File: config.mk
export PLATFORM = asap7
export DESIGN_NAME = mux_scan_reg_flat
export DESIGN_NICKNAME = d
export VERILOG_FILES = /design/src/rtl/mux_scan_reg_if.sv /design/src/rtl/mux_scan_reg.sv /design/src/flat_wrapper.sv
export SDC_FILE = /design/constraint.sdc
export NUM_CORES = 1
export LEC_CHECK = 0
export ABC_AREA = 0
export ABC_CLOCK_PERIOD_IN_PS = 262
export BUFFER_PORTS_ARGS = -buffer_cell BUFx2_ASAP7_75t_R
export CAP_MARGIN = 15
export CORE_MARGIN = 1.5
export CORE_UTILIZATION = 39
export CORNER = TC
export DETAILED_ROUTE_END_ITERATION = 10
export GPL_ROUTABILITY_DRIVEN = 0
export MAX_ROUTING_LAYER = M5
export PLACE_DENSITY = 0.66
export RECOVER_POWER = 50
export REMOVE_ABC_BUFFERS = 1
export SLEW_MARGIN = 20
export SYNTH_ARGS = -nofsm -noshare
export SYNTH_HDL_FRONTEND = slang
export SYNTH_SLANG_ARGS = --single-unit
File: constraint.sdc
# times in ps, capacitances in fF
create_clock -name clk -period 262 [get_ports clk]
set_input_delay 39.3 -clock clk [delete_from_list [all_inputs] [get_ports clk]]
set_output_delay 39.3 -clock clk [all_outputs]
set_load 2 [all_outputs]
File: src/rtl/mux_scan_reg_if.sv
// Channel bus for mux_scan_reg: packed channel inputs and controls in,
// registered channel-tagged data out.
interface mux_scan_reg_if #(
    parameter int W    = 8,
    parameter int N    = 8,
    parameter int SELW = 3
);
    logic [N*W-1:0]  inp_bus;
    logic [SELW-1:0] sel;
    logic            mode;
    logic            hold;
    logic [W-1:0]    w_out;
    logic [SELW-1:0] ch_out;
    logic            out_valid;

    modport master (
        output inp_bus, sel, mode, hold,
        input  w_out, ch_out, out_valid
    );

    modport slave (
        input  inp_bus, sel, mode, hold,
        output w_out, ch_out, out_valid
    );
endinterface

File: src/rtl/mux_scan_reg.sv
// Registered N-channel W-bit multiplexer with manual select and an auto-scan
// mode that dwells DWELL clocks on each channel.
module mux_scan_reg #(
    parameter int W     = 8,
    parameter int N     = 8,
    parameter int SELW  = 3,
    parameter int DWELL = 4
) (
    input logic          clk,
    input logic          rst,
    mux_scan_reg_if.slave bus
);
    localparam int DCW = (DWELL > 1) ? $clog2(DWELL) : 1;
    localparam int CH  = 1 << SELW;
    localparam logic [SELW-1:0] LAST_CH = SELW'(N - 1);
    localparam logic [DCW-1:0]  LAST_DC = DCW'(DWELL - 1);
    localparam logic [SELW:0]   N_LIM   = (SELW + 1)'(N);

    typedef enum logic [1:0] {
        IDLE,
        MANUAL,
        SCAN
    } state_t;

    state_t          state, state_n;
    logic [SELW-1:0] cur, cur_n;
    logic [DCW-1:0]  dc, dc_n;
    logic [W-1:0]    w_q, w_n;
    logic [SELW-1:0] ch_q, ch_n;
    logic            v_q, v_n;

    // Padded to a full 2^SELW entries so every select value indexes in range.
    logic [W-1:0] chan [CH];

    for (genvar i = 0; i < CH; i++) begin : g_chan
        if (i < N) begin : g_live
            assign chan[i] = bus.inp_bus[i*W +: W];
        end else begin : g_pad
            assign chan[i] = '0;
        end
    end

    logic            sel_ok;
    logic [W-1:0]    man_w;
    logic [SELW-1:0] man_ch;

    assign sel_ok = ({1'b0, bus.sel} < N_LIM);
    assign man_w  = sel_ok ? chan[bus.sel] : w_q;
    assign man_ch = sel_ok ? bus.sel : ch_q;

    always_ff @(posedge clk or posedge rst) begin
        if (rst) begin
            state <= IDLE;
            cur   <= '0;
            dc    <= '0;
            w_q   <= '0;
            ch_q  <= '0;
            v_q   <= 1'b0;
        end else begin
            state <= state_n;
            cur   <= cur_n;
            dc    <= dc_n;
            w_q   <= w_n;
            ch_q  <= ch_n;
            v_q   <= v_n;
        end
    end

    always_comb begin
        state_n = state;
        cur_n   = cur;
        dc_n    = dc;
        w_n     = w_q;
        ch_n    = ch_q;
        v_n     = v_q;
        case (state)
            IDLE: begin
                state_n = bus.mode ? SCAN : MANUAL;
                v_n     = 1'b0;
            end
            MANUAL: begin
                w_n  = man_w;
                ch_n = man_ch;
                v_n  = sel_ok;
                if (bus.mode) begin
                    state_n = SCAN;
                    cur_n   = '0;
                    dc_n    = '0;
                end
            end
            SCAN: begin
                if (!bus.mode) begin
                    // Leaving scan: this edge already shows the manual selection.
                    w_n     = man_w;
                    ch_n    = man_ch;
                    v_n     = sel_ok;
                    state_n = MANUAL;
                    cur_n   = '0;
                    dc_n    = '0;
                end else begin
                    w_n  = chan[cur];
                    ch_n = cur;
                    v_n  = 1'b1;
                    if (!bus.hold) begin
                        if (dc == LAST_DC) begin
                            dc_n  = '0;
                            cur_n = (cur == LAST_CH) ? '0 : cur + 1'b1;
                        end else begin
                            dc_n = dc + 1'b1;
                        end
                    end
                end
            end
            default: state_n = IDLE;
        endcase
    end

    assign bus.w_out     = w_q;
    assign bus.ch_out    = ch_q;
    assign bus.out_valid = v_q;
endmodule

File: src/flat_wrapper.sv
// flat-port wrapper written by rule: the top's interface ports become plain ports
module mux_scan_reg_flat 
#(
    parameter int W     = 8,
    parameter int N     = 8,
    parameter int SELW  = 3,
    parameter int DWELL = 4
)
  (clk, rst, bus_inp_bus, bus_sel, bus_mode, bus_hold, bus_w_out, bus_ch_out, bus_out_valid);
  mux_scan_reg_if #(.W(W), .N(N), .SELW(SELW)) bus_i ();
  input logic clk;
  input logic rst;
  input wire logic [$bits(bus_i.inp_bus)-1:0] bus_inp_bus;
  input wire logic [$bits(bus_i.sel)-1:0] bus_sel;
  input wire logic [$bits(bus_i.mode)-1:0] bus_mode;
  input wire logic [$bits(bus_i.hold)-1:0] bus_hold;
  output wire logic [$bits(bus_i.w_out)-1:0] bus_w_out;
  output wire logic [$bits(bus_i.ch_out)-1:0] bus_ch_out;
  output wire logic [$bits(bus_i.out_valid)-1:0] bus_out_valid;
  assign bus_i.inp_bus = bus_inp_bus;
  assign bus_i.sel = bus_sel;
  assign bus_i.mode = bus_mode;
  assign bus_i.hold = bus_hold;
  assign bus_w_out = bus_i.w_out;
  assign bus_ch_out = bus_i.ch_out;
  assign bus_out_valid = bus_i.out_valid;
  mux_scan_reg #(.W(W), .N(N), .SELW(SELW), .DWELL(DWELL)) u_core (.clk(clk), .rst(rst), .bus(bus_i));
endmodule
==> results of run 1 <==
final timing paths:
path                                startpoint             endpoint  slack, ps  cells past startpoint
setup / recovery                 u_core.cur[1]  u_core.bus.w_out[5]      -0.02                      7
hold / removal                        bus_mode      u_core.state[0]          7                      2
setup reg to reg                 u_core.cur[1]  u_core.bus.w_out[5]      -0.02                      7
hold reg to reg            u_core.bus.w_out[5]  u_core.bus.w_out[5]         56                      1
max in group asynchronous                  rst  u_core.bus.w_out[4]        205                      2
min in group asynchronous                  rst      u_core.state[1]         28                      2
registers in the layout, indices dropped and copies added (netlist names):
| signal | flops |
|---|---|
| u_core.bus.w_out | 8 |
| u_core.state | 2 |
| u_core.cur | 3 |
| u_core.bus.ch_out | 3 |
| u_core.dc | 2 |
| u_core.bus.out_valid | 1 |
cells in the final DEF, fill, tap and decap left out:
cell type	Yosys	layout
NAND2x2	0	1
OA33x2	4	4
OR5x1	1	1
AO221x1	3	3
INVx2	3	2
AND3x1	2	2
AO21x1	17	17
OA21x2	24	24
XNOR2x2	1	1
DFFASRHQNx1	19	19
AND2x2	5	5
BUFx3	6	13
NOR2x1	8	8
BUFx4f	0	4
INVx3	0	2
OAI21x1	7	7
BUFx12f	2	4
TIEHIx1	1	19
AOI21x1	3	3
OAI22x1	4	4
NAND2x1	66	65
OA211x2	66	66
BUFx6f	5	6
XOR2x2	1	1
OR3x1	8	8
BUFx2	11	87
INVx1	79	78
kinds of logic after synthesis:
logic type,share of synthesized area [%]
other cells,0.1212
simple gates,21.90
buf+inv,17.21
flops,19.96
xor+xnor,0.8889
compound gates,39.92
what timing repair did:
action | 4_1_cts | 5_1_grt
endpoints found under the hold margin | 0 | 0
setup endpoints to repair | 2 | 4
gates cloned | 0 | 5
pin swaps | 0 | 7
resized for setup | 2 | 17
setup buffers | 0 | 5
critical path, stage by stage, from the launching register on:
cell         delay, ps
DFFASRHQNx1         68
BUFx6f              29
BUFx12f             22
NAND2x2              7
OA211x2             35
OR3x1               29
OA211x2             39
OAI22x1             15
report_power, final:
part | internal (uW) | total (uW) | switching (uW)
registers | 97.9 | 114 | 15.9
clock network | 15.6 | 42.3 | 26.7
logic | 122 | 227 | 105
total | 235 | 383 | 148
stage by stage:
stage | TNS [ps] | cell area [sq um] | hold WS, ps
2_1_floorplan | -1528 | 34.29 | 36.39
3_3_place_gp | 0 | 44.24 | 57.24
3_5_place_dp | -4.610 | 44.24 | 56.96
4_1_cts | 0 | 44.56 | 5.975
5_1_grt | -8.194 | 46.31 | 6.053
6_report | -0.02021 | 46.31 | 7.027
layer usage:
layer | vias to the layer above | track usage [%]
M6 | 0 | -
M7 | - | -
M3 | 224 | 13.10
M2 | 1755 | 16.22
M4 | 43 | 1.547
M1 | 1356 | -
M5 | 0 | 2.021
cell type report:
class	count	area (sq um)
tie cells	19	0.8311
inverters	82	3.674
flip-flops and latches	19	7.203
well taps	70	2.041
clock buffers	4	0.2916
multi-input cells	220	22.69
fillers	546	44.02
repair buffers	110	9.579
==> flow_summary.toml, run 1 <==
[status]
status = "complete, but fails checks"
violations = "setup timing"

[finish]
antenna_cells = 0
layout-drive-gt1-share_pct = 48.46
area_growth_pct = 28.32
layout.nets = 526
fin_util_pct = 51.27
stdcell_count = 524

[setup_path]
worstSetupEndpointType = "flop"
crit_fanout = 7
critPathKind = "reg -> reg"
cp.required_ps = 294
arrival_ps = 294
critPathLaunchType = "flop"

[route]
drt-total-wl_um = 937
drc = 0
highest_layer = "M5"
ant_nets = 0
dr_wl_m4_um = 83
wl_m2_um = 378
wl_per_cell_um = 1.788
drt_iter0_drc = 70
route.m3.wl_um = 434
vias_per_cell = 6.447
first_pass_iters = 4
vias = 3378

[timing]
hold_viol = 0
maxSlewViolCount = 0
finalSetupViolCount = 1
worst_slack_ps = -0.02021
fin_worst_skew_ps = 4.571
finalCritPeriodShare_pct = 100.0
fin_crit_ps = 262.0
rsz0062_at_grt = "yes"
tightest_slew_ps = 165.9
fmax_mhz = 3817
relSlewSlack_pct = 48.15

[clock_tree]
cts_buffer_depth = 2
tritoncts = "done"
clk_pin_slew_ps = 34
clk_latency_ps = 47
cts_made_buffers = 3
clkSinkCount = 19
cts.hold.buffers_added = 0
clock-root-buffer = "BUFx2"
h-tree-depth = 1

[place]
pre_cts_ws_ps = -4.610
dp_cells = 510
dp_hpwl_um = 721.4
io_buffers = 82

[yosys]
synth_top_area_share_pct = 21.33
syn_area_per_cell_sq_um = 0.1043
synth_seq_area_share_pct = 19.96
synth_flop_cell = "DFFASRHQNx1"
synth_area_sq_um = 36.09
syn_inst = 346
synth.most_common_cell = "INVx1"
synth_area_leaders = "OA211x2 (21%), DFFASRHQNx1 (20%), NAND2x1 (16%)"
ys_warn_count = 1
async_flop_share_pct = 100.0
synth.top_cells.by_count = "INVx1 (79), NAND2x1 (66), OA211x2 (66)"
yosys_register_bits = 19
yosysUniqueCellTypes = 24
synth_largest_area_cell = "OA211x2"

[floorplanning]
die-height_um = 12.62
initial_core_util_pct = 39.95
design.die.area_sq_um = 159.2
placementRows = 35
num_io_pins = 83
die_w_um = 12.62
core_sq_um = 90.32

[power_and_ir_drop]
ir_drop_mv = 2.493
p_total_uw = 383.3
power_leakage_uw = 0.03861
powerDensity_nw_per_um2 = 8277

[global_routing]
grt_pass1_vias = 3163
overflow = 0
grt_first_pass_wirelength_um = 1449
grt_use_total_pct = 8.806
grt_max_degree = 43

[job]
drv_cap = 0

[worst_hold_path]
hp-class = "in -> reg"
Power figures use the tool's default switching activity.
==> run 2, diff against run 1 <==
Settings changed: RECOVER_POWER 50 to not set.
==> run 2 against run 1 <==
Compared with the run above:
- the flow still finishes with violations (setup timing)
- combinational power barely moved
- sequential share of layout area about the same
- via count rose by 0.41%
- non-clock buffer count is the same
- wire length grew 0.43%
==> flow_summary.toml, run 2 (synthesis results as in run 1) <==
[timing]
tightest_slew_ps = 165.7
fmax_mhz = 3816
relSlewSlack_pct = 48.21
maxSlewViolCount = 0
worst_slack_ps = -0.08532
finalSetupViolCount = 1
fin_crit_ps = 262.1
finalCritPeriodShare_pct = 100.0
fin_worst_skew_ps = 4.308
rsz0062_at_grt = "yes"
hold_viol = 0

[floorplanning]
initial_core_util_pct = 39.95
placementRows = 35
core_sq_um = 90.32
num_io_pins = 83
die_w_um = 12.62
design.die.area_sq_um = 159.2
die-height_um = 12.62

[finish]
nFillCells = 547
final_cell_mix = "BUFx2 (86), INVx1 (78), OA211x2 (66)"
largest_register_ffs = 8
stdcell_count = 524
multi_input_area_sq_um = 22.69
area.sequential_sq_um = 7.203
layout-drive-gt1-share_pct = 48.46
antenna_cells = 0
layout.nets = 526
final_common_cell = "BUFx2"
area_growth_pct = 28.36

[clock_tree]
cts_made_buffers = 3
clk_pin_slew_ps = 34
cts_buffer_depth = 2
clock-root-buffer = "BUFx2"
tritoncts = "done"
h-tree-depth = 1
cts.hold.buffers_added = 0
clk_latency_ps = 47
clkSinkCount = 19

[setup_path]
reg2reg_depth = 7
cpMaxStageDelayCell = "DFFASRHQNx1"
arrival_ps = 295
r2r_start = "u_core.cur[1]"
crit_path_frequent_cell = "OA211x2"
critPathLaunchType = "flop"
cp.required_ps = 294
cp_top_family = "compound AO/OA/AOI/OAI gates"
path_cells = "BUFx6f -> BUFx12f -> NAND2x2 -> OA211x2 -> OR3x1 -> OA211x2 -> OAI22x1"
worstSetupEndpointType = "flop"
rrSetupSlack_ps = -0.09
cpPeakStageDelay_ps = 68
cp_num_buf_inv = 2
r2r_end = "u_core.bus.w_out[5]"
critPathKind = "reg -> reg"
crit_fanout = 7

[route]
vias_per_cell = 6.473
drt_iter0_drc = 70
ant_nets = 0
vias = 3392
drt-total-wl_um = 941
wl_per_cell_um = 1.796
first_pass_iters = 4
drc = 0

[global_routing]
overflow = 0
grt_first_pass_wirelength_um = 1449
grt_pass1_vias = 3163
grt_use_total_pct = 8.806
grt_max_degree = 43

[place]
io_buffers = 82
dp_cells = 510
dp_hpwl_um = 721.4

[status]
status = "complete, but fails checks"
violations = "setup timing"

[worst_hold_path]
hp-class = "in -> reg"
hold_path_end = "u_core.state[0]"
hold_path_depth = 2
hold_start = "bus_mode"

[job]
drv_cap = 0

[power_and_ir_drop]
p_total_uw = 383.8
powerDensity_nw_per_um2 = 8286
power_leakage_uw = 0.03865
ir_drop_mv = 2.548
run 2: cell types whose count changed in the layout (fill, tap and decap cells not counted):
cell,change
BUFx3,+1
BUFx2,-1
run 2: how the worst max path moves through the flow:
stage	startpoint	to	slack (ps)	depth (start not counted)
after CTS	u_core.cur[1]	u_core.bus.w_out[6]	0.1	6
after detailed placement	u_core.cur[1]	u_core.bus.w_out[0]	-5	6
after global placement	u_core.cur[1]	u_core.bus.w_out[0]	0.06	6
final	u_core.cur[1]	u_core.bus.w_out[5]	-0.09	7
after floorplan	u_core.cur[1]	u_core.bus.w_out[0]	-207	5
after global routing	u_core.cur[1]	u_core.bus.w_out[5]	-7	7
run 2: where the power goes:
group / total, uW / leakage, uW / internal [uW] / switching, uW
registers: 114 / 0.00325 / 97.9 / 15.9
clock network: 42.6 / 0.000273 / 15.6 / 27.0
logic: 227 / 0.0351 / 122 / 106
run 2: what timing repair did:
| action | in CTS | in global routing |
|---|---|---|
| setup endpoints to repair | 2 | 4 |
| gates resized for setup | 2 | 17 |
| endpoints found under the hold margin | 0 | 0 |
| setup buffers | 0 | 5 |
| pin swaps | 0 | 7 |
| cloned | 0 | 5 |
run 2: layout make-up:
cell class	instances	share of cell area, %
Clock buffer	4	0.6295
Tap cell	70	4.407
Tie cell	19	1.794
Inverter	82	7.932
Multi-Input combinational cell	220	48.98
Timing Repair Buffer	110	20.71
Sequential cell	19	15.55
run 2: layer usage:
metal	wire, um	part of all wire, %	track usage (%)	vias up
M1	-	-	-	1356
M2	380	40	16.22	1756
M3	436	46	13.10	235
M4	82	8.7	1.547	45
M5	42	4.5	2.021	0
M6	0	0	-	0
M7	0	0	-	-
run 2: stage by stage:
stage	util (%)	TNS, ps	hold slack, ps	instance area (sq um)	setup slack [ps]
detailed placement	48.98	-4.610	56.96	44.24	-4.610
finish	51.28	-0.08532	6.487	46.32	-0.08532
global route	51.28	-8.194	6.048	46.32	-6.507
floorplan	-	-1528	36.39	34.29	-206.7
global placement	48.98	0	57.24	44.24	0.06126
CTS	49.33	0	5.975	44.56	0.1045
==> run 3, diff against run 2 <==
Settings changed: CTS_BUF_LIST set to BUFx16f_ASAP7_75t_R, PLACE_DENSITY 0.66 to 0.64.
==> run 3 against run 2 <==
Compared with the run above:
- the run now ends clean
- clock-buffer cell count decreased by 1
- clock skew fell by 2.6 ps
- global-route usage increased by 0.060 points
- worst setup slack better by 3.5 ps
- die area stayed put
- fmax increased by 1.3%
- cell count shrank 0.76%
- non-clock buffer count decreased by 4
- register-to-register slack better by 3 ps
- sequential share of layout area up 0.074 points
==> flow_summary.toml, run 3 (synthesis results as in run 1) <==
[power_and_ir_drop]
powerDensity_nw_per_um2 = 9814
p_total_uw = 452.5
ir_drop_mv = 4.058
power_leakage_uw = 0.03695

[timing]
fmax_mhz = 3867
fin_tns_setup_ps = 0
whs_ps = 36.28
tightest_slew_ps = 161.7
hold_viol = 0
fin_worst_skew_ps = 1.668
relSlewSlack_pct = 49.47
finalCritPeriodShare_pct = 98.71
fin_crit_ps = 258.6
maxSlewViolCount = 0
finalSetupViolCount = 0

[job]
drv_cap = 0

[global_routing]
overflow = 0
grt_first_pass_wirelength_um = 1456
grt_max_degree = 25
grt_use_total_pct = 8.866
grt_pass1_vias = 3192

[route]
ant_nets = 0
vias_per_cell = 6.519
first_pass_iters = 4
vias = 3390
drt-total-wl_um = 935
dr_wl_m4_um = 81
drt_iter0_drc = 73
wl_per_cell_um = 1.798
highest_layer = "M5"
wl_m2_um = 373
route.m3.wl_um = 424
drc = 0

[floorplanning]
design.die.area_sq_um = 159.2
die_w_um = 12.62
initial_core_util_pct = 39.95
die-height_um = 12.62
num_io_pins = 83
core_sq_um = 90.32
placementRows = 35

[worst_hold_path]
hp-class = "in -> reg"
hold_path_depth = 3
hold_start = "bus_mode"
hold_path_end = "u_core.state[1]"

[place]
io_buffers = 82
dp_hpwl_um = 736.1
place_area_sq_um = 44.47

[clock_tree]
h-tree-depth = 1
clk_latency_ps = 37
clkSinkCount = 19
cts_buffer_depth = 2
clk_pin_slew_ps = 10
tritoncts = "done"
cts_made_buffers = 3
clock-root-buffer = "BUFx16f"

[setup_path]
r2r_end = "u_core.bus.w_out[6]"
critPathLaunchType = "flop"
cp.required_ps = 279
reg2reg_depth = 7
critPathKind = "reg -> reg"
crit_fanout = 6
worstSetupEndpointType = "flop"
r2r_start = "u_core.cur[1]"
arrival_ps = 276
rrSetupSlack_ps = 3

[finish]
largest_register_ffs = 8
multi_input_area_sq_um = 22.63
final_common_cell = "BUFx2"
layout.nets = 522
area_growth_pct = 27.76
layout-drive-gt1-share_pct = 47.56
fin_util_pct = 51.04
area.sequential_sq_um = 7.203
antenna_cells = 0
final_cell_mix = "BUFx2 (83), INVx1 (79), NAND2x1 (66), OA211x2 (66), OA21x2 (24)"
fin_area_sq_um = 46.10
nFillCells = 524

[status]
status = "finished, final reports clean"
-- run 3: routing by layer --
layer | GRT usage [%] | vias to the layer above
M7 | - | -
M6 | - | 0
M5 | 2.880 | 0
M4 | 1.302 | 47
M3 | 12.61 | 229
M2 | 16.49 | 1766
M1 | - | 1348
-- run 3: where the power goes --
part | leakage, uW | switching [uW] | internal (uW)
clock | 0.00159 | 34.9 | 80.2
sequential | 0.00325 | 16.1 | 99.2
combinational | 0.0321 | 104 | 118
total | 0.0369 | 155 | 298
-- run 3: final cells by class --
| class | instances | area share [%] |
|---|---|---|
| Clock buffer | 3 | 2.087 |
| Clock inverter | 1 | 0.1265 |
| Inverter | 82 | 7.906 |
| Multi-Input combinational cell | 220 | 49.08 |
| Sequential cell | 19 | 15.62 |
| Tap cell | 70 | 4.428 |
| Tie cell | 19 | 1.803 |
| Timing Repair Buffer | 106 | 18.94 |
-- run 3: how the worst max path moves through the flow --
stage / startpoint / endpoint / slack, ps
global placement: u_core.cur[1] / u_core.bus.w_out[6] / 1
detailed placement: u_core.cur[1] / u_core.bus.w_out[4] / -4
floorplan: u_core.cur[1] / u_core.bus.w_out[0] / -207
finish: u_core.cur[1] / u_core.bus.w_out[6] / 3
CTS: u_core.cur[1] / u_core.bus.w_out[4] / 2
global route: u_core.cur[1] / u_core.bus.w_out[6] / -0.3
-- run 3: critical path, stage by stage, from the launching register on --
cell and delay, ps:
DFFASRHQNx1 65, BUFx6f 27, BUFx6f 22, NAND2x1 9, OA211x2 34, OR3x1 29, OA211x2 36, OAI22x1 14
-- run 3: through the flow --
| stage | setup slack (ps) | cells |
|---|---|---|
| after global routing | -0.2786 | 520 |
| final | 3.383 | 520 |
| after floorplan | -206.7 | 340 |
| after detailed placement | -3.606 | 512 |
| after global placement | 1.233 | 512 |
| after CTS | 1.801 | 516 |
-- run 3: what timing repair did --
action                                  CTS  global route
resized for setup                         0             6
endpoints found under the setup margin    0             7
hold buffers                              0             0
setup buffers                             0             1
